The PDK used here is IHP SG13G2 with a modified .lib file: the timing, capacitance and power values were changed, while the .lef, .gds and wire RC files are unchanged. All results below are for the modified .lib, and differ from what the original PDK gives.

$ cat config.mk
export PLATFORM = ihp-sg13g2
export DESIGN_NAME = imem_loader_flat
export DESIGN_NICKNAME = d
export VERILOG_FILES = /design/src/rtl/imem_loader_if.sv /design/src/rtl/imem_loader.sv /design/src/flat_wrapper.sv
export SDC_FILE = /design/constraint.sdc
export NUM_CORES = 1
export LEC_CHECK = 0
export ABC_AREA = 1
export BUFFER_PORTS_ARGS = -buffer_cell sg13g2_buf_2
export CAP_MARGIN = 30
export CORE_MARGIN = 30
export CORE_UTILIZATION = 52
export DETAILED_ROUTE_END_ITERATION = 6
export LIB_FILES = /design/modified/sg13g2_stdcell_typ_1p20V_25C.lib
export PLACE_DENSITY = 0.79
export SLEW_MARGIN = 20
export SYNTH_ARGS = -nofsm -noshare
export SYNTH_HDL_FRONTEND = slang
export SYNTH_SLANG_ARGS = --single-unit
$ cat constraint.sdc
create_clock -name clk -period 0.8 [get_ports clk]
set_input_delay 0.04 -clock clk [delete_from_list [all_inputs] [get_ports clk]]
set_output_delay 0.04 -clock clk [all_outputs]
set_load 0.005 [all_outputs]
$ cat src/rtl/imem_loader_if.sv
// Byte-stream handshake between a boot source and the instruction-memory loader.
// The master drives bytes and the slave (imem_loader) accepts them.
interface imem_loader_if;
  logic [7:0] in_data;
  logic       in_valid;
  logic       in_ready;

  modport master (
    output in_data,
    output in_valid,
    input  in_ready
  );

  modport slave (
    input  in_data,
    input  in_valid,
    output in_ready
  );
endinterface

$ cat src/rtl/imem_loader.sv
// Boot loader: turns an A5/N/data[/checksum] byte frame into 16-bit instruction-memory writes
// and holds the core in reset until a load completes. Optional feature macro: IMEM_LOADER_CHECKSUM_EN.
module imem_loader (
  input  logic              clk,
  input  logic              reset,
  imem_loader_if.slave      s_in,
  output logic              o_wr_en,
  output logic [7:0]        o_wr_addr,
  output logic [15:0]       o_wr_data,
  output logic              o_cpu_reset_n,
  output logic              o_done,
  output logic              o_error
);

  typedef enum logic [2:0] {
    S_IDLE  = 3'd0,
    S_COUNT = 3'd1,
    S_HI    = 3'd2,
    S_LO    = 3'd3,
    S_WRITE = 3'd4,
`ifdef IMEM_LOADER_CHECKSUM_EN
    S_CSUM  = 3'd5,
`endif
    S_DONE  = 3'd6,
    S_ERR   = 3'd7
  } state_t;

  localparam logic [7:0] HEADER = 8'hA5;

  state_t      r_state;
  state_t      w_next;
  logic        w_in_ready;
  logic        w_accept;
  logic        w_is_hdr;
  logic [8:0]  r_words;
  logic [7:0]  r_wr_addr;
  logic [15:0] r_wr_data;
  logic        r_wr_en;
  logic        r_cpu_reset_n;
  logic        r_done;
`ifdef IMEM_LOADER_CHECKSUM_EN
  logic [7:0]  r_csum;
  logic        r_error;
`endif

  assign w_in_ready = (r_state != S_WRITE);
  assign w_accept   = s_in.in_valid & w_in_ready;
  assign w_is_hdr   = (s_in.in_data == HEADER);

  assign s_in.in_ready = w_in_ready;
  assign o_wr_en       = r_wr_en;
  assign o_wr_addr     = r_wr_addr;
  assign o_wr_data     = r_wr_data;
  assign o_cpu_reset_n = r_cpu_reset_n;
  assign o_done        = r_done;
`ifdef IMEM_LOADER_CHECKSUM_EN
  assign o_error       = r_error;
`else
  assign o_error       = 1'b0;
`endif

  // State register
  always_ff @(posedge clk or negedge reset) begin
    if (!reset) begin
      r_state <= S_IDLE;
    end else begin
      r_state <= w_next;
    end
  end

  // Next-state logic
  always_comb begin
    w_next = r_state;
    case (r_state)
      S_IDLE, S_DONE, S_ERR: begin
        if (w_accept && w_is_hdr) begin
          w_next = S_COUNT;
        end else begin
          w_next = r_state;
        end
      end
      S_COUNT: begin
        if (w_accept) w_next = S_HI;
        else          w_next = r_state;
      end
      S_HI: begin
        if (w_accept) w_next = S_LO;
        else          w_next = r_state;
      end
      S_LO: begin
        if (w_accept) w_next = S_WRITE;
        else          w_next = r_state;
      end
      S_WRITE: begin
        if (r_words != 9'd1) begin
          w_next = S_HI;
        end else begin
`ifdef IMEM_LOADER_CHECKSUM_EN
          w_next = S_CSUM;
`else
          w_next = S_DONE;
`endif
        end
      end
`ifdef IMEM_LOADER_CHECKSUM_EN
      S_CSUM: begin
        if (w_accept) begin
          w_next = (s_in.in_data == r_csum) ? S_DONE : S_ERR;
        end else begin
          w_next = r_state;
        end
      end
`endif
      default: w_next = S_IDLE;
    endcase
  end

  // Registered outputs decode the upcoming state so they line up with it
  always_ff @(posedge clk or negedge reset) begin
    if (!reset) begin
      r_wr_en       <= 1'b0;
      r_cpu_reset_n <= 1'b0;
      r_done        <= 1'b0;
`ifdef IMEM_LOADER_CHECKSUM_EN
      r_error       <= 1'b0;
`endif
    end else begin
      r_wr_en       <= (w_next == S_WRITE);
      r_cpu_reset_n <= (w_next == S_DONE);
      r_done        <= (w_next == S_DONE);
`ifdef IMEM_LOADER_CHECKSUM_EN
      r_error       <= (w_next == S_ERR);
`endif
    end
  end

  // Word assembly, address/count bookkeeping and checksum accumulation
  always_ff @(posedge clk or negedge reset) begin
    if (!reset) begin
      r_words   <= 9'd0;
      r_wr_addr <= 8'h00;
      r_wr_data <= 16'h0000;
`ifdef IMEM_LOADER_CHECKSUM_EN
      r_csum    <= 8'h00;
`endif
    end else begin
      case (r_state)
        S_COUNT: begin
          if (w_accept) begin
            // A count of zero encodes a full 256-word image
            r_words   <= (s_in.in_data == 8'h00) ? 9'd256 : {1'b0, s_in.in_data};
            r_wr_addr <= 8'h00;
`ifdef IMEM_LOADER_CHECKSUM_EN
            r_csum    <= 8'h00;
`endif
          end
        end
        S_HI: begin
          if (w_accept) begin
            r_wr_data[15:8] <= s_in.in_data;
`ifdef IMEM_LOADER_CHECKSUM_EN
            r_csum          <= r_csum + s_in.in_data;
`endif
          end
        end
        S_LO: begin
          if (w_accept) begin
            r_wr_data[7:0] <= s_in.in_data;
`ifdef IMEM_LOADER_CHECKSUM_EN
            r_csum         <= r_csum + s_in.in_data;
`endif
          end
        end
        S_WRITE: begin
          r_wr_addr <= r_wr_addr + 8'd1;
          r_words   <= r_words - 9'd1;
        end
        default: begin
          r_words <= r_words;
        end
      endcase
    end
  end

endmodule

$ cat src/flat_wrapper.sv
// flat-port wrapper written by rule: the top's interface ports become plain ports
module imem_loader_flat 
  (clk, reset, o_wr_en, o_wr_addr, o_wr_data, o_cpu_reset_n, o_done, o_error, s_in_in_data, s_in_in_valid, s_in_in_ready);
  imem_loader_if s_in_i ();
  input  logic clk;
  input  logic reset;
  output logic o_wr_en;
  output logic [7:0] o_wr_addr;
  output logic [15:0] o_wr_data;
  output logic o_cpu_reset_n;
  output logic o_done;
  output logic o_error;
  input wire logic [$bits(s_in_i.in_data)-1:0] s_in_in_data;
  input wire logic [$bits(s_in_i.in_valid)-1:0] s_in_in_valid;
  output wire logic [$bits(s_in_i.in_ready)-1:0] s_in_in_ready;
  assign s_in_i.in_data = s_in_in_data;
  assign s_in_i.in_valid = s_in_in_valid;
  assign s_in_in_ready = s_in_i.in_ready;
  imem_loader u_core (.clk(clk), .reset(reset), .s_in(s_in_i), .o_wr_en(o_wr_en), .o_wr_addr(o_wr_addr), .o_wr_data(o_wr_data), .o_cpu_reset_n(o_cpu_reset_n), .o_done(o_done), .o_error(o_error));
endmodule
$ cat ihp-sg13g2_excerpts/config.mk
# Some lines of ihp-sg13g2/config.mk
# The design's config.mk overrides what is set with ?=.
export DONT_USE_CELLS += \
sg13g2_lgcp_1 \
sg13g2_sighold \
sg13g2_slgcp_1 \
sg13g2_dfrbp_2
export IO_PLACER_V ?= Metal2
export IO_PLACER_H ?= Metal3
export CORE_MARGIN ?= 17.5
export PLACE_DENSITY ?= 0.65
export MIN_ROUTING_LAYER    ?= Metal2
export MAX_ROUTING_LAYER    ?= Metal5
$ cat ihp-sg13g2_excerpts/tech.lef
# Some lines of ihp-sg13g2/lef/sg13g2_tech.lef
LAYER Metal2
  TYPE ROUTING ;
  DIRECTION VERTICAL ;
  PITCH 0.48 ;
  WIDTH 0.20 ;
END Metal2
LAYER Metal3
  TYPE ROUTING ;
  DIRECTION HORIZONTAL ;
  PITCH 0.42 ;
  WIDTH 0.20 ;
END Metal3
LAYER Metal4
  TYPE ROUTING ;
  DIRECTION VERTICAL ;
  PITCH 0.48 ;
  WIDTH 0.20 ;
END Metal4
LAYER Metal5
  TYPE ROUTING ;
  DIRECTION HORIZONTAL ;
  PITCH 0.42 ;
  WIDTH 0.20 ;
END Metal5
# Some lines of ihp-sg13g2/lef/sg13g2_stdcell.lef
SITE CoreSite
  CLASS CORE ;
  SIZE 0.48 BY 3.78 ;
END CoreSite
$ cat ihp-sg13g2_excerpts/setRC.tcl
# Some lines of ihp-sg13g2/setRC.tcl
# kohm/um and pF/um, for estimates until the routed wires are extracted.
set_layer_rc -layer Metal2 -resistance 2.53519E-03 -capacitance 1.69121E-04
set_layer_rc -layer Metal3 -resistance 1.54329E-03 -capacitance 1.82832E-04
set_layer_rc -layer Metal4 -resistance 6.31424E-04 -capacitance 1.66454E-04
set_layer_rc -layer Metal5 -resistance 6.84051E-04 -capacitance 8.57431E-05
set_wire_rc -signal -resistance 2.07259E-03 -capacitance 1.73072E-04
set_wire_rc -clock -resistance 2.48603E-03 -capacitance 1.44812E-04
$ cat ihp-sg13g2_excerpts/modified/cells.lib
/* Modified .lib (not the original IHP SG13G2 values) */
/* Excerpt of the modified library that the flow read. It holds, for a selection of cell families,
   the type with the most total area after synthesis of the first run. It also covers part of the
   worst setup path after synthesis of the first run. Some of that path's arcs have their delay
   table, with only the index points near the path's slews and loads. The other tables are samples,
   cut to their first index points. Everything else is left out. */
/* /design/modified/sg13g2_stdcell_typ_1p20V_25C.lib (modified) */
library (sg13g2_stdcell_typ_1p20V_25C) {
  delay_model : table_lookup;
  capacitive_load_unit (1,pf);
  leakage_power_unit : "1pW";
  time_unit : "1ns";
  voltage_unit : "1V";
  nom_voltage : 1.2;
  power_lut_template (POWER_7x7ds1) {
    variable_1 : input_transition_time;
    variable_2 : total_output_net_capacitance;
  }
  lu_table_template (TIMING_DELAY_7x7ds1) {
    variable_1 : input_net_transition;
    variable_2 : total_output_net_capacitance;
  }
  power_lut_template (passive_POWER_7x1ds1) {
    variable_1 : input_transition_time;
  }
  cell (sg13g2_a21oi_1) {
    area : 9.072;
    cell_leakage_power : 151.11;
    pin (Y) {
      direction : "output";
      function : "!((A1*A2)+B1)";
      timing () {
        related_pin : "A1";
        timing_sense : negative_unate;
        timing_type : combinational;
        cell_rise (TIMING_DELAY_7x7ds1) {
          index_1 ("0.0186, 0.0966");
          index_2 ("0.001, 0.0234");
          values ( \
            "0.0440956, 0.167981", \
            "0.0682889, 0.198492" \
          );
        }
      }
    }
    pin (A1) {
      direction : "input";
      capacitance : 0.00204947;
    }
    pin (A2) {
      direction : "input";
      capacitance : 0.00207365;
    }
    pin (B1) {
      direction : "input";
      capacitance : 0.00195724;
    }
  }
  cell (sg13g2_and2_1) {
    area : 9.072;
    cell_leakage_power : 187.15;
    pin (X) {
      direction : "output";
      function : "(A*B)";
      timing () {
        related_pin : "A";
        timing_sense : positive_unate;
        timing_type : combinational;
        cell_rise (TIMING_DELAY_7x7ds1) {
          index_1 ("0.0186, 0.0966");
          index_2 ("0.001, 0.0234, 0.039");
          values ( \
            "0.0424304, 0.0864525, 0.114422", \
            "0.0630318, 0.107677, 0.135598" \
          );
        }
      }
    }
    pin (A) {
      direction : "input";
      capacitance : 0.00195777;
    }
    pin (B) {
      direction : "input";
      capacitance : 0.00195281;
    }
  }
  cell (sg13g2_buf_1) {
    area : 7.2576;
    cell_leakage_power : 182.023;
    pin (X) {
      direction : "output";
      function : "A";
    }
    pin (A) {
      direction : "input";
      capacitance : 0.00167491;
    }
  }
  cell (sg13g2_buf_4) {
    area : 14.5152;
    pin (X) {
      direction : "output";
      function : "A";
      timing () {
        related_pin : "A";
        timing_sense : positive_unate;
        timing_type : combinational;
        cell_fall (TIMING_DELAY_7x7ds1) {
          index_1 ("0.0966, 0.174");
          index_2 ("0.001, 0.0936, 0.156");
          values ( \
            "0.0678947, 0.112237, 0.136425", \
            "0.084677, 0.130438, 0.154604" \
          );
        }
      }
    }
    pin (A) {
      direction : "input";
      capacitance : 0.00273959;
    }
  }
  cell (sg13g2_dfrbpq_1) {
    area : 48.9888;
    cell_leakage_power : 786.195;
    pin (Q) {
      direction : "output";
      function : "IQ";
      timing () {
        related_pin : "CLK";
        timing_sense : non_unate;
        timing_type : rising_edge;
        cell_fall (TIMING_DELAY_7x7ds1) {
          index_1 ("0.0186, 0.0966");
          index_2 ("0.001, 0.0234");
          values ( \
            "0.169714, 0.23003", \
            "0.211083, 0.271538" \
          );
        }
      }
    }
    pin (CLK) {
      direction : "input";
      capacitance : 0.00199417;
      internal_power () {
        rise_power (passive_POWER_7x1ds1) {
          index_1 ("0.0186, 0.0966, 0.174");
          values ( \
            "0.0086165, 0.00831519, 0.00833578" \
          );
        }
      }
    }
    pin (D) {
      direction : "input";
      capacitance : 0.00102213;
    }
    pin (RESET_B) {
      direction : "input";
      capacitance : 0.0036624;
    }
    ff (IQ,IQN) {
      clear : "RESET_B'";
      clocked_on : "CLK";
      next_state : "D";
    }
  }
  cell (sg13g2_inv_1) {
    area : 5.4432;
    cell_leakage_power : 85.6844;
    pin (Y) {
      direction : "output";
      function : "!(A)";
      timing () {
        related_pin : "A";
        timing_sense : negative_unate;
        timing_type : combinational;
        cell_fall (TIMING_DELAY_7x7ds1) {
          index_1 ("0.0186, 0.0966");
          index_2 ("0.001, 0.0234");
          values ( \
            "0.0165036, 0.059883", \
            "0.0329379, 0.0978155" \
          );
        }
      }
    }
    pin (A) {
      direction : "input";
      capacitance : 0.00272408;
    }
  }
  cell (sg13g2_nand2_1) {
    area : 7.2576;
    cell_leakage_power : 122.681;
    pin (Y) {
      direction : "output";
      function : "!(A*B)";
      timing () {
        related_pin : "B";
        timing_sense : negative_unate;
        timing_type : combinational;
        cell_fall (TIMING_DELAY_7x7ds1) {
          index_1 ("0.0186, 0.0966, 0.174");
          index_2 ("0.001, 0.0234");
          values ( \
            "0.0294512, 0.107667", \
            "0.0501433, 0.13865", \
            "0.0621358, 0.164942" \
          );
        }
      }
      internal_power () {
        related_pin : "B";
        rise_power (POWER_7x7ds1) {
          index_1 ("0.0186, 0.0966, 0.174");
          index_2 ("0.001, 0.0234");
          values ( \
            "0.00141943, 0.00152679", \
            "0.00130842, 0.00142773", \
            "0.00139308, 0.00138286" \
          );
        }
      }
    }
    pin (A) {
      direction : "input";
      capacitance : 0.00291479;
    }
    pin (B) {
      direction : "input";
      capacitance : 0.0030079;
    }
  }
  cell (sg13g2_nand3_1) {
    area : 9.072;
    pin (Y) {
      direction : "output";
      function : "!(A*B*C)";
      timing () {
        related_pin : "B";
        timing_sense : negative_unate;
        timing_type : combinational;
        cell_fall (TIMING_DELAY_7x7ds1) {
          index_1 ("0.0186, 0.0966");
          index_2 ("0.001, 0.0234, 0.039");
          values ( \
            "0.0447844, 0.15846, 0.236581", \
            "0.0666128, 0.187375, 0.265889" \
          );
        }
      }
    }
    pin (A) {
      direction : "input";
      capacitance : 0.00290857;
    }
    pin (B) {
      direction : "input";
      capacitance : 0.00303958;
    }
    pin (C) {
      direction : "input";
      capacitance : 0.00300896;
    }
  }
  cell (sg13g2_nor2_1) {
    area : 7.2576;
    cell_leakage_power : 119.41;
    pin (Y) {
      direction : "output";
      function : "!(A+B)";
      timing () {
        related_pin : "B";
        timing_sense : negative_unate;
        timing_type : combinational;
        cell_rise (TIMING_DELAY_7x7ds1) {
          index_1 ("0.0186, 0.0966");
          index_2 ("0.001, 0.0234");
          values ( \
            "0.0315449, 0.149417", \
            "0.0519033, 0.180837" \
          );
        }
      }
    }
    pin (A) {
      direction : "input";
      capacitance : 0.00243254;
    }
    pin (B) {
      direction : "input";
      capacitance : 0.00233525;
    }
  }
  cell (sg13g2_o21ai_1) {
    area : 9.072;
    cell_leakage_power : 236.817;
    pin (Y) {
      direction : "output";
      function : "!((A1+A2)*B1)";
      timing () {
        related_pin : "A2";
        timing_sense : negative_unate;
        timing_type : combinational;
        cell_rise (TIMING_DELAY_7x7ds1) {
          index_1 ("0.0186, 0.0966");
          index_2 ("0.001, 0.0234");
          values ( \
            "0.03626, 0.134146", \
            "0.0544964, 0.156235" \
          );
        }
      }
      internal_power () {
        related_pin : "B1";
        rise_power (POWER_7x7ds1) {
          index_1 ("0.0186, 0.0966");
          index_2 ("0.001, 0.0234");
          values ( \
            "0.00153626, 0.00200214", \
            "0.00139714, 0.00178803" \
          );
        }
      }
    }
    pin (A1) {
      direction : "input";
      capacitance : 0.00232637;
    }
    pin (A2) {
      direction : "input";
      capacitance : 0.00230501;
    }
    pin (B1) {
      direction : "input";
      capacitance : 0.00221464;
    }
  }
  cell (sg13g2_or2_1) {
    area : 9.072;
    cell_leakage_power : 153.959;
    pin (X) {
      direction : "output";
      function : "(A+B)";
      timing () {
        related_pin : "A";
        timing_sense : positive_unate;
        timing_type : combinational;
        cell_rise (TIMING_DELAY_7x7ds1) {
          index_1 ("0.0186, 0.0966, 0.174");
          index_2 ("0.001, 0.0234, 0.039");
          values ( \
            "0.042275, 0.0917557, 0.124331", \
            "0.0701478, 0.120021, 0.152636", \
            "0.0881227, 0.138648, 0.171232" \
          );
        }
      }
    }
    pin (A) {
      direction : "input";
      capacitance : 0.00254281;
    }
    pin (B) {
      direction : "input";
      capacitance : 0.00236603;
    }
  }
  cell (sg13g2_tielo) {
    area : 7.2576;
    cell_leakage_power : 61.8974;
    pin (L_LO) {
      direction : "output";
      function : "0";
    }
  }
}
# results with the modified .lib
# ---- The excerpt's cells in the synthesized netlist of the first run
# cell_type count total_area_um2
set synth_cell_usage {}
lappend synth_cell_usage {dfrbpq_1 38 1861.6}
lappend synth_cell_usage {o21ai_1 45 408.2}
lappend synth_cell_usage {nand2_1 44 319.3}
lappend synth_cell_usage {inv_1 30 163.3}
lappend synth_cell_usage {nand3_1 15 136.1}
lappend synth_cell_usage {nor2_1 8 58.1}
lappend synth_cell_usage {buf_1 4 29.0}
lappend synth_cell_usage {a21oi_1 3 27.2}
lappend synth_cell_usage {and2_1 3 27.2}
lappend synth_cell_usage {buf_4 1 14.5}
lappend synth_cell_usage {or2_1 1 9.1}
lappend synth_cell_usage {tielo 1 7.3}
lappend synth_cell_usage {{types not in the excerpt (13)} 29 303.0}
lappend synth_cell_usage {{all cells} 222 3363.9}

# ---- Worst setup path after synthesis of the first run, arc by arc
# OpenSTA, ideal clock, no wires.
dict set report synth_path_start {
  path_kind {flip-flop to flip-flop}
  launch_clk_at_ns 0.0000
}
# cell_type arc edges input_slew_ns fanout output_load_pF arc_delay_ns out_arrival_ns
set synth_path_arcs {}
lappend synth_path_arcs {dfrbpq_1 {CLK to Q} {rise to fall} 0.0000 3 0.0137 0.1941 0.1941}
lappend synth_path_arcs {inv_2 {A to Y} {fall to rise} 0.0560 3 0.0086 0.0320 0.2260}
lappend synth_path_arcs {nand3_1 {B to Y} {rise to fall} 0.0263 4 0.0125 0.1056 0.3316}
lappend synth_path_arcs {buf_4 {A to X} {fall to fall} 0.1067 10 0.0290 0.0836 0.4152}
lappend synth_path_arcs {nor2_1 {B to Y} {fall to rise} 0.0268 1 0.0031 0.0450 0.4602}
lappend synth_path_arcs {nand2_1 {B to Y} {rise to fall} 0.0412 3 0.0080 0.0608 0.5209}
lappend synth_path_arcs {o21ai_1 {A2 to Y} {fall to rise} 0.0526 1 0.0028 0.0521 0.5730}
lappend synth_path_arcs {inv_1 {A to Y} {rise to fall} 0.0429 1 0.0022 0.0242 0.5973}
lappend synth_path_arcs {o21ai_1 {A2 to Y} {fall to rise} 0.0152 1 0.0010 0.0355 0.6328}
dict set report synth_capture {
  t_arrival_ns 0.6328
  required_time_ns 0.6690
  setup_slack_ns 0.0362
}

# results with the modified .lib
==> impl_metrics.py, run 1 <==
metrics = {
    "synth": {
        "synth_top_area_share_pct": 55.3,
        "ys_warn_count": 1,
        "synthCells": 222,
        "syn_area_per_cell_um2": 15.2,
        "synth_top_cell_by_area": "dfrbpq_1",
        "ys.flop_type": "dfrbpq_1",
        "synth.top_cells.by_count": "45 x o21ai_1, 44 x nand2_1, 38 x dfrbpq_1, 30 x inv_1, 15 x nand3_1",
        "yosysMostFrequentCell": "o21ai_1",
        "ys_top_cells_by_area": "dfrbpq_1 55%, o21ai_1 12%, nand2_1 9.5%, inv_1 4.9%, nand3_1 4.0%",
        "synth.yosys.seq_area_share_pct": 55.3,
        "synth_cell_types": 25,
        "synth_area_um2": 3360,
        "ys_seq_elements": 38,
        "synth_fp_nets": 233,
    },
    "clock_network": {
        "clk_path_buf_depth": 2,
        "cts_htree_levels": 3,
        "numCtsBuffers": 9,
        "clk_pin_slew_worst_paths_ns": 0.03,
        "cts_root_buffer": "buf_4",
        "clkLatencyLatePin_ns": 0.14,
        "cts.sinks": 38,
        "cts_tree": "built",
    },
    "layout": {
        "finalNonFillerCells": 309,
        "num_antenna_cells": 0,
        "regArea_um2": 1870,
        "areaGrowthSynthToFinish_pct": 25.6,
        "multi_input_area_um2": 1270,
        "drive_above_1_share_pct": 28.5,
        "fin_util_pct": 66.4,
        "nNetsFinal": 320,
        "fill_cells": 323,
    },
    "floorplan": {
        "die_h_um": 140,
        "rows": 21,
        "start_util_pct": 52.9,
        "die-area_um2": 19700,
        "taps": 0,
        "core_region_area_um2": 6360,
        "num_io_pins": 40,
        "fp.dieW_um": 140,
    },
    "place": {
        "place_congestion": 0.523,
        "hpwl_um": 5560,
        "dpl_worst_slack_ns": -0.0212,
        "dp.cells": 289,
        "numPortBuffers": 38,
    },
    "route": {
        "drt_pass1_iterations": 4,
        "vias": 1718,
        "drc": 0,
        "drtIter0Drc": 100,
        "viasPerCell": 5.56,
        "wl_metal4_um": 227,
        "metal3WireLength_um": 2940,
        "wl_per_cell_um": 23.0,
        "ant_nets": 0,
        "drt-total-wl_um": 7110,
        "highest_layer": "Metal5",
        "wl_metal2_um": 3940,
    },
    "timing": {
        "skew_ns": 0.00361,
        "worst_pin_slew_ns": 0.153,
        "fmaxAchievable_ghz": 1.23,
        "drv_fanout": 0,
        "drv_slew": 0,
        "finalCritPeriodShare_pct": 102,
        "setup_viol": 3,
        "post-route-min-period_ns": 0.814,
        "max_slew_margin_pct": 93.9,
        "rsz0062_at_grt": "yes",
        "finalWorstSetupSlack_ns": -0.0141,
        "hold_viol": 0,
    },
    "pwr": {
        "pwr-share-seq_pct": 55.8,
        "p_leak_nw": 200,
        "irDropWorstVdd_mv": 10.9,
        "intPower_mw": 3.89,
        "p_sw_share_pct": 29.6,
        "power_switching_mw": 1.64,
        "powerDensity_nw_per_um2": 1310,
        "pwr-share-clk_pct": 12.3,
        "pwr-share-comb_pct": 31.9,
    },
    "global_route": {
        "grt_overflow": 0,
        "grt_pass1_wl_um": 10700,
        "antenna_found_initial": 0,
        "grt_max_degree": 9,
        "grt_usage_pct": 4.96,
        "grt_pass1_vias": 1705,
    },
    "outcome": {
        "violations": "negative setup slack",
        "status": "finished, violations left",
    },
    "setup_path": {
        "critPathKind": "flop to flop",
        "worstSetupStartpointType": "flop",
        "worstPathRequired_ns": 0.81,
        "crit_fanout": 8,
        "critPathCaptureType": "flop",
        "cp.arrival_ns": 0.82,
    },
    "job": {
        "cap_violations": 0,
    },
    "hold_path": {
        "hold_path_class": "input pin to flop",
    },
}
state kept, by name, summed over array words and instances, names as in the netlist:
| signal | flops |
|---|---|
| u_core.r_state | 3 |
| u_core.r_words | 9 |
| u_core.o_wr_addr | 8 |
| u_core.o_cpu_reset_n | 1 |
| u_core.o_wr_en | 1 |
| u_core.o_wr_data | 16 |
layout by cell type, fill, tap and decap left out, drive strengths merged:
cell / count
a21o: 1
a21oi: 3
and2: 3
and3: 1
buf: 95
dfrbpq: 38
inv: 35
nand2: 45
nand2b: 3
nand3: 15
nand3b: 1
nand4: 1
nor2: 11
nor2b: 2
nor3: 8
o21ai: 45
or2: 1
tielo: 1
layout make-up:
type	count	area share (%)
multi-input cells	140	30.1
inverters	35	4.85
tie cells	1	0.172
repair buffers	84	17.1
clock buffers	11	3.52
flip-flops and latches	38	44.2
stage by stage:
stage / setup TNS, ns / total power [mW] / instance area (um2) / hold WS, ns
finish: -0.0334 / 5.53 / 4230 / 0.0589
global route: -0.646 / 5.94 / 4230 / 0.0533
detailed placement: -0.0212 / 4.68 / 3900 / 0.197
global placement: 0 / 4.62 / 3900 / 0.196
CTS: 0 / 5.42 / 4090 / 0.0524
floorplan: 0 / 3.93 / 3360 / 0.130
repair_timing:
action | CTS | global route
hold buffers | 0 | 0
resized for setup | 4 | 22
pin swaps | 2 | 6
endpoints found under the hold margin | 0 | 0
endpoints found under the setup margin | 4 | 36
setup buffers | 4 | 6
power groups by stage:
stage                     clock network (mW)  registers, mW  logic (mW)
after CTS                              0.694           3.08        1.65
after global placement                     0           3.07        1.56
after floorplan                            0           3.06       0.871
after detailed placement                   0           3.09        1.59
final                                  0.679           3.08        1.76
after global routing                   0.762           3.15        2.03
worst paths after layout:
kind	start	endpoint	slack, ns	depth (start not counted)
worst max-delay path	u_core.r_state[0]	u_core.o_cpu_reset_n	-0.01	8
worst min-delay path	s_in_in_data[3]	u_core.o_wr_data[3]	0.06	3
worst max register to register	u_core.r_state[0]	u_core.o_cpu_reset_n	-0.01	8
worst min register to register	u_core.o_wr_data[0]	u_core.o_wr_data[0]	0.27	2
max in group asynchronous	reset	u_core.o_wr_data[2]	0.49	3
min in group asynchronous	reset	u_core.r_words[7]	0.10	1
cells by family (layout without fill, tap and decap cells):
family	after synthesis	after routing	share of synthesized area (%)
AO/OA/AOI/OAI	49	49	13.3
buffers and inverters	43	130	8.47
flip-flops	38	38	55.3
other	1	1	0.216
AND/OR/NAND/NOR	91	91	22.7
critical path, stage by stage (launching register included):
cell      delay, ns
dfrbpq_2       0.21
inv_2          0.03
nand3_1        0.07
buf_1          0.06
buf_8          0.05
nor2_2         0.04
nand3_1        0.10
nand2_1        0.05
nor2b_1        0.07
metal layers:
layer	vias to the layer above	track usage (%)
Metal1	918	-
Metal2	754	13.1
Metal3	44	7.36
Metal4	2	0
Metal5	-	0
Note: power is estimated with default switching activity, not from simulation.
==> inputs of run 2 (changes only) <==
--- a/config.mk
+++ b/config.mk
@@ -9,10 +9,10 @@
 export BUFFER_PORTS_ARGS = -buffer_cell sg13g2_buf_2
 export CAP_MARGIN = 30
 export CORE_MARGIN = 30
-export CORE_UTILIZATION = 52
+export CORE_UTILIZATION = 46
 export DETAILED_ROUTE_END_ITERATION = 6
 export LIB_FILES = /design/modified/sg13g2_stdcell_typ_1p20V_25C.lib
-export PLACE_DENSITY = 0.79
+export PLACE_DENSITY = 0.71
 export SLEW_MARGIN = 20
 export SYNTH_ARGS = -nofsm -noshare
 export SYNTH_HDL_FRONTEND = slang
# results with the modified .lib
==> impl_metrics.py, run 2 (same netlist as run 1, synthesis figures left out) <==
metrics = {
    "route": {
        "drc": 0,
        "drt_pass1_iterations": 4,
        "drt-total-wl_um": 6880,
        "ant_nets": 0,
        "wl_per_cell_um": 21.9,
        "vias": 1639,
        "viasPerCell": 5.20,
        "drtIter0Drc": 68,
    },
    "setup_path": {
        "path_buf_inv": 2,
        "path_cells": "inv_2 > nand3_1 > buf_2 > nor3_2 > nand3_1 > nand2_1 > nor2b_1",
        "cp_slowest_cell": "dfrbpq_2",
        "crit_fanout": 3,
        "critPathCaptureType": "flop",
        "cp_slowest_stage_delay_ns": 0.20,
        "cp_top_family": "simple AND/OR/NAND/NOR gates",
        "worstSetupStartpointType": "flop",
        "worstPathRequired_ns": 0.80,
        "crit_top_cell": "nand3_1",
        "cp.arrival_ns": 0.80,
        "critPathKind": "flop to flop",
    },
    "timing": {
        "worst_hold_slack_ns": 0.0608,
        "post-route-min-period_ns": 0.802,
        "hold_viol": 0,
        "setup_viol": 1,
        "rsz0062_at_grt": "yes",
        "finalWorstSetupSlack_ns": -0.00169,
        "fmaxAchievable_ghz": 1.25,
        "drv_fanout": 0,
        "drv_slew": 0,
        "max_slew_margin_pct": 93.7,
        "worst_pin_slew_ns": 0.159,
        "finalCritPeriodShare_pct": 100,
        "skew_ns": 0.00450,
        "final.setup.tns_ns": -0.00169,
    },
    "clock_network": {
        "numCtsBuffers": 9,
        "cts_tree": "built",
        "clkLatencyLatePin_ns": 0.14,
        "clk_pin_slew_worst_paths_ns": 0.02,
        "clk_path_buf_depth": 2,
        "cts_root_buffer": "buf_4",
        "cts_hold_buffers": 0,
        "cts.sinks": 38,
        "cts_htree_levels": 3,
    },
    "outcome": {
        "status": "finished, violations left",
        "violations": "negative setup slack",
    },
    "pwr": {
        "irDropWorstVdd_mv": 15.6,
        "p_leak_nw": 240,
        "powerDensity_nw_per_um2": 1290,
        "finalPower_mw": 5.47,
    },
    "job": {
        "cap_violations": 0,
    },
    "floorplan": {
        "core_region_area_um2": 7070,
        "num_io_pins": 40,
        "start_util_pct": 47.6,
        "taps": 0,
        "fp.dieW_um": 146,
        "rows": 22,
        "die_h_um": 146,
        "die-area_um2": 21200,
    },
    "place": {
        "place_congestion": 0.498,
        "dp.cells": 294,
        "hpwl_um": 5520,
        "placed_cell_area_um2": 3940,
        "numPortBuffers": 38,
    },
    "hold_path": {
        "hold_path_class": "input pin to flop",
    },
    "layout": {
        "fill_cells": 401,
        "final_common_cell": "buf_2",
        "nNetsFinal": 326,
        "num_antenna_cells": 0,
        "finalNonFillerCells": 315,
        "mostFrequentLayoutCells": "48 x buf_2, 45 x o21ai_1, 43 x buf_1",
        "largest_register_ffs": 16,
        "areaGrowthSynthToFinish_pct": 25.8,
        "drive_above_1_share_pct": 26.0,
        "fin_area_um2": 4230,
    },
    "global_route": {
        "antenna_found_initial": 0,
        "grt_pass1_wl_um": 10300,
        "grt_max_degree": 9,
        "grt_overflow": 0,
        "grt_pass1_vias": 1637,
        "grt_usage_pct": 4.40,
    },
}
-- run 2: cell count changes in the layout (fill, tap and decap cells not counted), sizes merged --
cell / change
buf: +6
-- run 2: final timing paths --
check | startpoint | endpoint | slack (ns) | depth (start not counted)
setup / recovery | u_core.r_state[1] | u_core.o_wr_addr[6] | -0.002 | 7
hold / removal | s_in_in_data[2] | u_core.o_wr_data[2] | 0.06 | 3
setup reg to reg | u_core.r_state[1] | u_core.o_wr_addr[6] | -0.002 | 7
hold reg to reg | u_core.o_wr_data[1] | u_core.o_wr_data[1] | 0.28 | 2
max in group asynchronous | reset | u_core.o_wr_data[14] | 0.51 | 2
min in group asynchronous | reset | u_core.o_wr_addr[0] | 0.10 | 1
-- run 2: layout make-up --
class	count	area, um2	area share (%)
repair buffers	90	753	17.8
clock buffers	11	149	3.52
multi-input cells	140	1250	29.5
inverters	35	207	4.89
tie cells	1	7.26	0.172
flip-flops and latches	38	1870	44.1
-- run 2: worst min-delay path, stage by stage --
cell	delay, ns
buf_2	0.05
inv_1	0.04
o21ai_1	0.03
-- run 2: what timing repair did --
item | in CTS | in global routing
setup buffers | 1 | 12
pin swaps | 0 | 3
setup endpoints to repair | 2 | 34
gates resized for setup | 2 | 15
-- run 2: routing by layer --
metal	routed length (um)	up-vias	part of all wire (%)	global-route usage, %
Metal5	0	-	0	0
Metal4	96	0	1.4	0
Metal3	2860	17	42	7.03
Metal2	3920	690	57	11.0
Metal1	-	932	-	-
-- run 2: report_power, final --
part           switching [mW]  internal, mW
logic                    1.02         0.723
registers               0.229          2.83
clock network           0.346         0.326
-- run 2: metrics by stage --
| stage | setup slack (ns) | util [%] |
|---|---|---|
| 2_1_floorplan | 0.0361 | - |
| 3_3_place_gp | 0.0256 | 55.7 |
| 3_5_place_dp | -0.0119 | 55.7 |
| 4_1_cts | -0.00600 | 58.0 |
| 5_1_grt | -0.0559 | 59.9 |
| 6_report | -0.00169 | 59.9 |
==> inputs of run 3 (changes only) <==
--- a/config.mk
+++ b/config.mk
@@ -12,7 +12,7 @@
 export CORE_UTILIZATION = 46
 export DETAILED_ROUTE_END_ITERATION = 6
 export LIB_FILES = /design/modified/sg13g2_stdcell_typ_1p20V_25C.lib
-export PLACE_DENSITY = 0.71
+export PLACE_DENSITY = 0.74
 export SLEW_MARGIN = 20
 export SYNTH_ARGS = -nofsm -noshare
 export SYNTH_HDL_FRONTEND = slang
# results with the modified .lib
==> impl_metrics.py, run 3 (same netlist as run 1, synthesis figures left out) <==
metrics = {
    "clock_network": {
        "cts_tree": "built",
        "cts.sinks": 38,
        "clk_pin_slew_worst_paths_ns": 0.03,
        "cts_htree_levels": 3,
        "clkLatencyLatePin_ns": 0.14,
        "numCtsBuffers": 9,
        "cts_root_buffer": "buf_4",
        "clk_path_buf_depth": 2,
    },
    "global_route": {
        "grt_pass1_vias": 1694,
        "antenna_found_initial": 0,
        "grt_max_degree": 9,
        "grt_pass1_wl_um": 10800,
        "grt_overflow": 0,
        "grt_usage_pct": 4.52,
    },
    "job": {
        "cap_violations": 0,
    },
    "setup_path": {
        "cp_slowest_cell": "dfrbpq_2",
        "path_cells": "inv_2 > nand3_1 > buf_2 > buf_1 > inv_2 > nor2_2 > inv_4 > o21ai_1 > nand2b_1 > o21ai_1",
        "worstSetupStartpointType": "flop",
        "ff2ff_setup_slack_ns": -0.002,
        "critPathKind": "flop to flop",
        "worstPathRequired_ns": 0.80,
        "crit_fanout": 6,
        "cp.arrival_ns": 0.80,
        "critPathCaptureType": "flop",
        "cp_slowest_stage_delay_ns": 0.21,
    },
    "place": {
        "hpwl_um": 5580,
        "placed_cell_area_um2": 3920,
        "dpl_worst_slack_ns": -0.00545,
        "numPortBuffers": 38,
        "place_congestion": 0.500,
    },
    "floorplan": {
        "die_h_um": 146,
        "start_util_pct": 47.6,
        "rows": 22,
        "taps": 0,
        "core_region_area_um2": 7070,
        "die-area_um2": 21200,
        "num_io_pins": 40,
        "fp.dieW_um": 146,
    },
    "route": {
        "ant_nets": 0,
        "drtIter0Drc": 112,
        "wl_metal2_um": 4070,
        "drc": 0,
        "drt-total-wl_um": 7090,
        "wl_per_cell_um": 22.5,
        "drt_pass1_iterations": 4,
        "viasPerCell": 5.49,
        "wl_metal4_um": 156,
        "metal3WireLength_um": 2860,
        "vias": 1728,
    },
    "layout": {
        "areaGrowthSynthToFinish_pct": 26.4,
        "final_common_cell": "buf_2",
        "fin_area_um2": 4250,
        "largest_register_ffs": 16,
        "mostFrequentLayoutCells": "50 x buf_2, 45 x o21ai_1, 41 x nand2_1",
        "num_antenna_cells": 0,
        "nNetsFinal": 326,
        "drive_above_1_share_pct": 26.3,
        "fin_util_pct": 60.2,
    },
    "timing": {
        "drv_fanout": 0,
        "skew_ns": 0.00388,
        "finalCritPeriodShare_pct": 100,
        "max_slew_margin_pct": 95.1,
        "rsz0062_at_grt": "yes",
        "hold_viol": 0,
        "final.setup.tns_ns": -0.00182,
        "setup_viol": 1,
        "post-route-min-period_ns": 0.802,
        "drv_slew": 0,
        "worst_pin_slew_ns": 0.123,
        "worst_hold_slack_ns": 0.0609,
        "finalWorstSetupSlack_ns": -0.00182,
        "fmaxAchievable_ghz": 1.25,
    },
    "outcome": {
        "violations": "negative setup slack",
        "status": "finished, violations left",
    },
    "pwr": {
        "powerDensity_nw_per_um2": 1310,
        "irDropWorstVdd_mv": 9.64,
        "p_leak_nw": 241,
    },
    "hold_path": {
        "hold_path_class": "input pin to flop",
    },
}
==> run 3: final timing paths <==
kind                                         to                start  depth (start not counted)
min in group asynchronous     u_core.r_words[3]                reset                          1
max in group asynchronous  u_core.o_wr_data[14]                reset                          3
hold reg to reg             u_core.o_wr_data[0]  u_core.o_wr_data[0]                          2
setup reg to reg              u_core.r_words[0]    u_core.r_state[0]                         10
hold / removal             u_core.o_wr_data[11]      s_in_in_data[3]                          3
setup / recovery              u_core.r_words[0]    u_core.r_state[0]                         10
==> run 3: metrics by stage <==
stage | total power [mW] | std cells
global placement | 4.63 | 292
floorplan | 3.93 | 222
finish | 5.56 | 315
CTS | 5.42 | 305
global route | 5.96 | 315
detailed placement | 4.70 | 292
==> run 3: area by class of cell <==
| type | instances | area [um2] |
|---|---|---|
| clock buffer | 11 | 149 |
| fill | 391 | 2810 |
| inverter | 35 | 207 |
| multi-input combinational | 140 | 1230 |
| sequential | 38 | 1870 |
| tie | 1 | 7.26 |
| timing repair buffer | 90 | 789 |
==> run 3: where the power goes <==
| part | switching (mW) | internal (mW) |
|---|---|---|
| Combinational | 1.05 | 0.757 |
| Clock | 0.359 | 0.327 |
| Sequential | 0.240 | 2.83 |
| Total | 1.65 | 3.92 |
==> run 3: layer usage <==
metal,part of all wire [%],vias up,global-route usage [%]
Metal5,0.042,-,0
Metal4,2.2,2,0
Metal3,40,35,6.76
Metal2,57,760,11.9
Metal1,-,931,-
==> run 3: worst max-delay path, delay by kind of cell (launching register included) <==
| kind | cells | cell delay (ns) |
|---|---|---|
| DFF | 1 | 0.21 |
| buffers and inverters | 5 | 0.21 |
| and+or+nand+nor | 3 | 0.19 |
| AOI/OAI and AO/OA | 2 | 0.07 |
==> run 3: what timing repair did <==
item	in CTS	in global routing
pin swaps	1	6
setup endpoints to repair	1	32
setup buffers	2	11
hold buffers	0	0
resized for setup	3	17
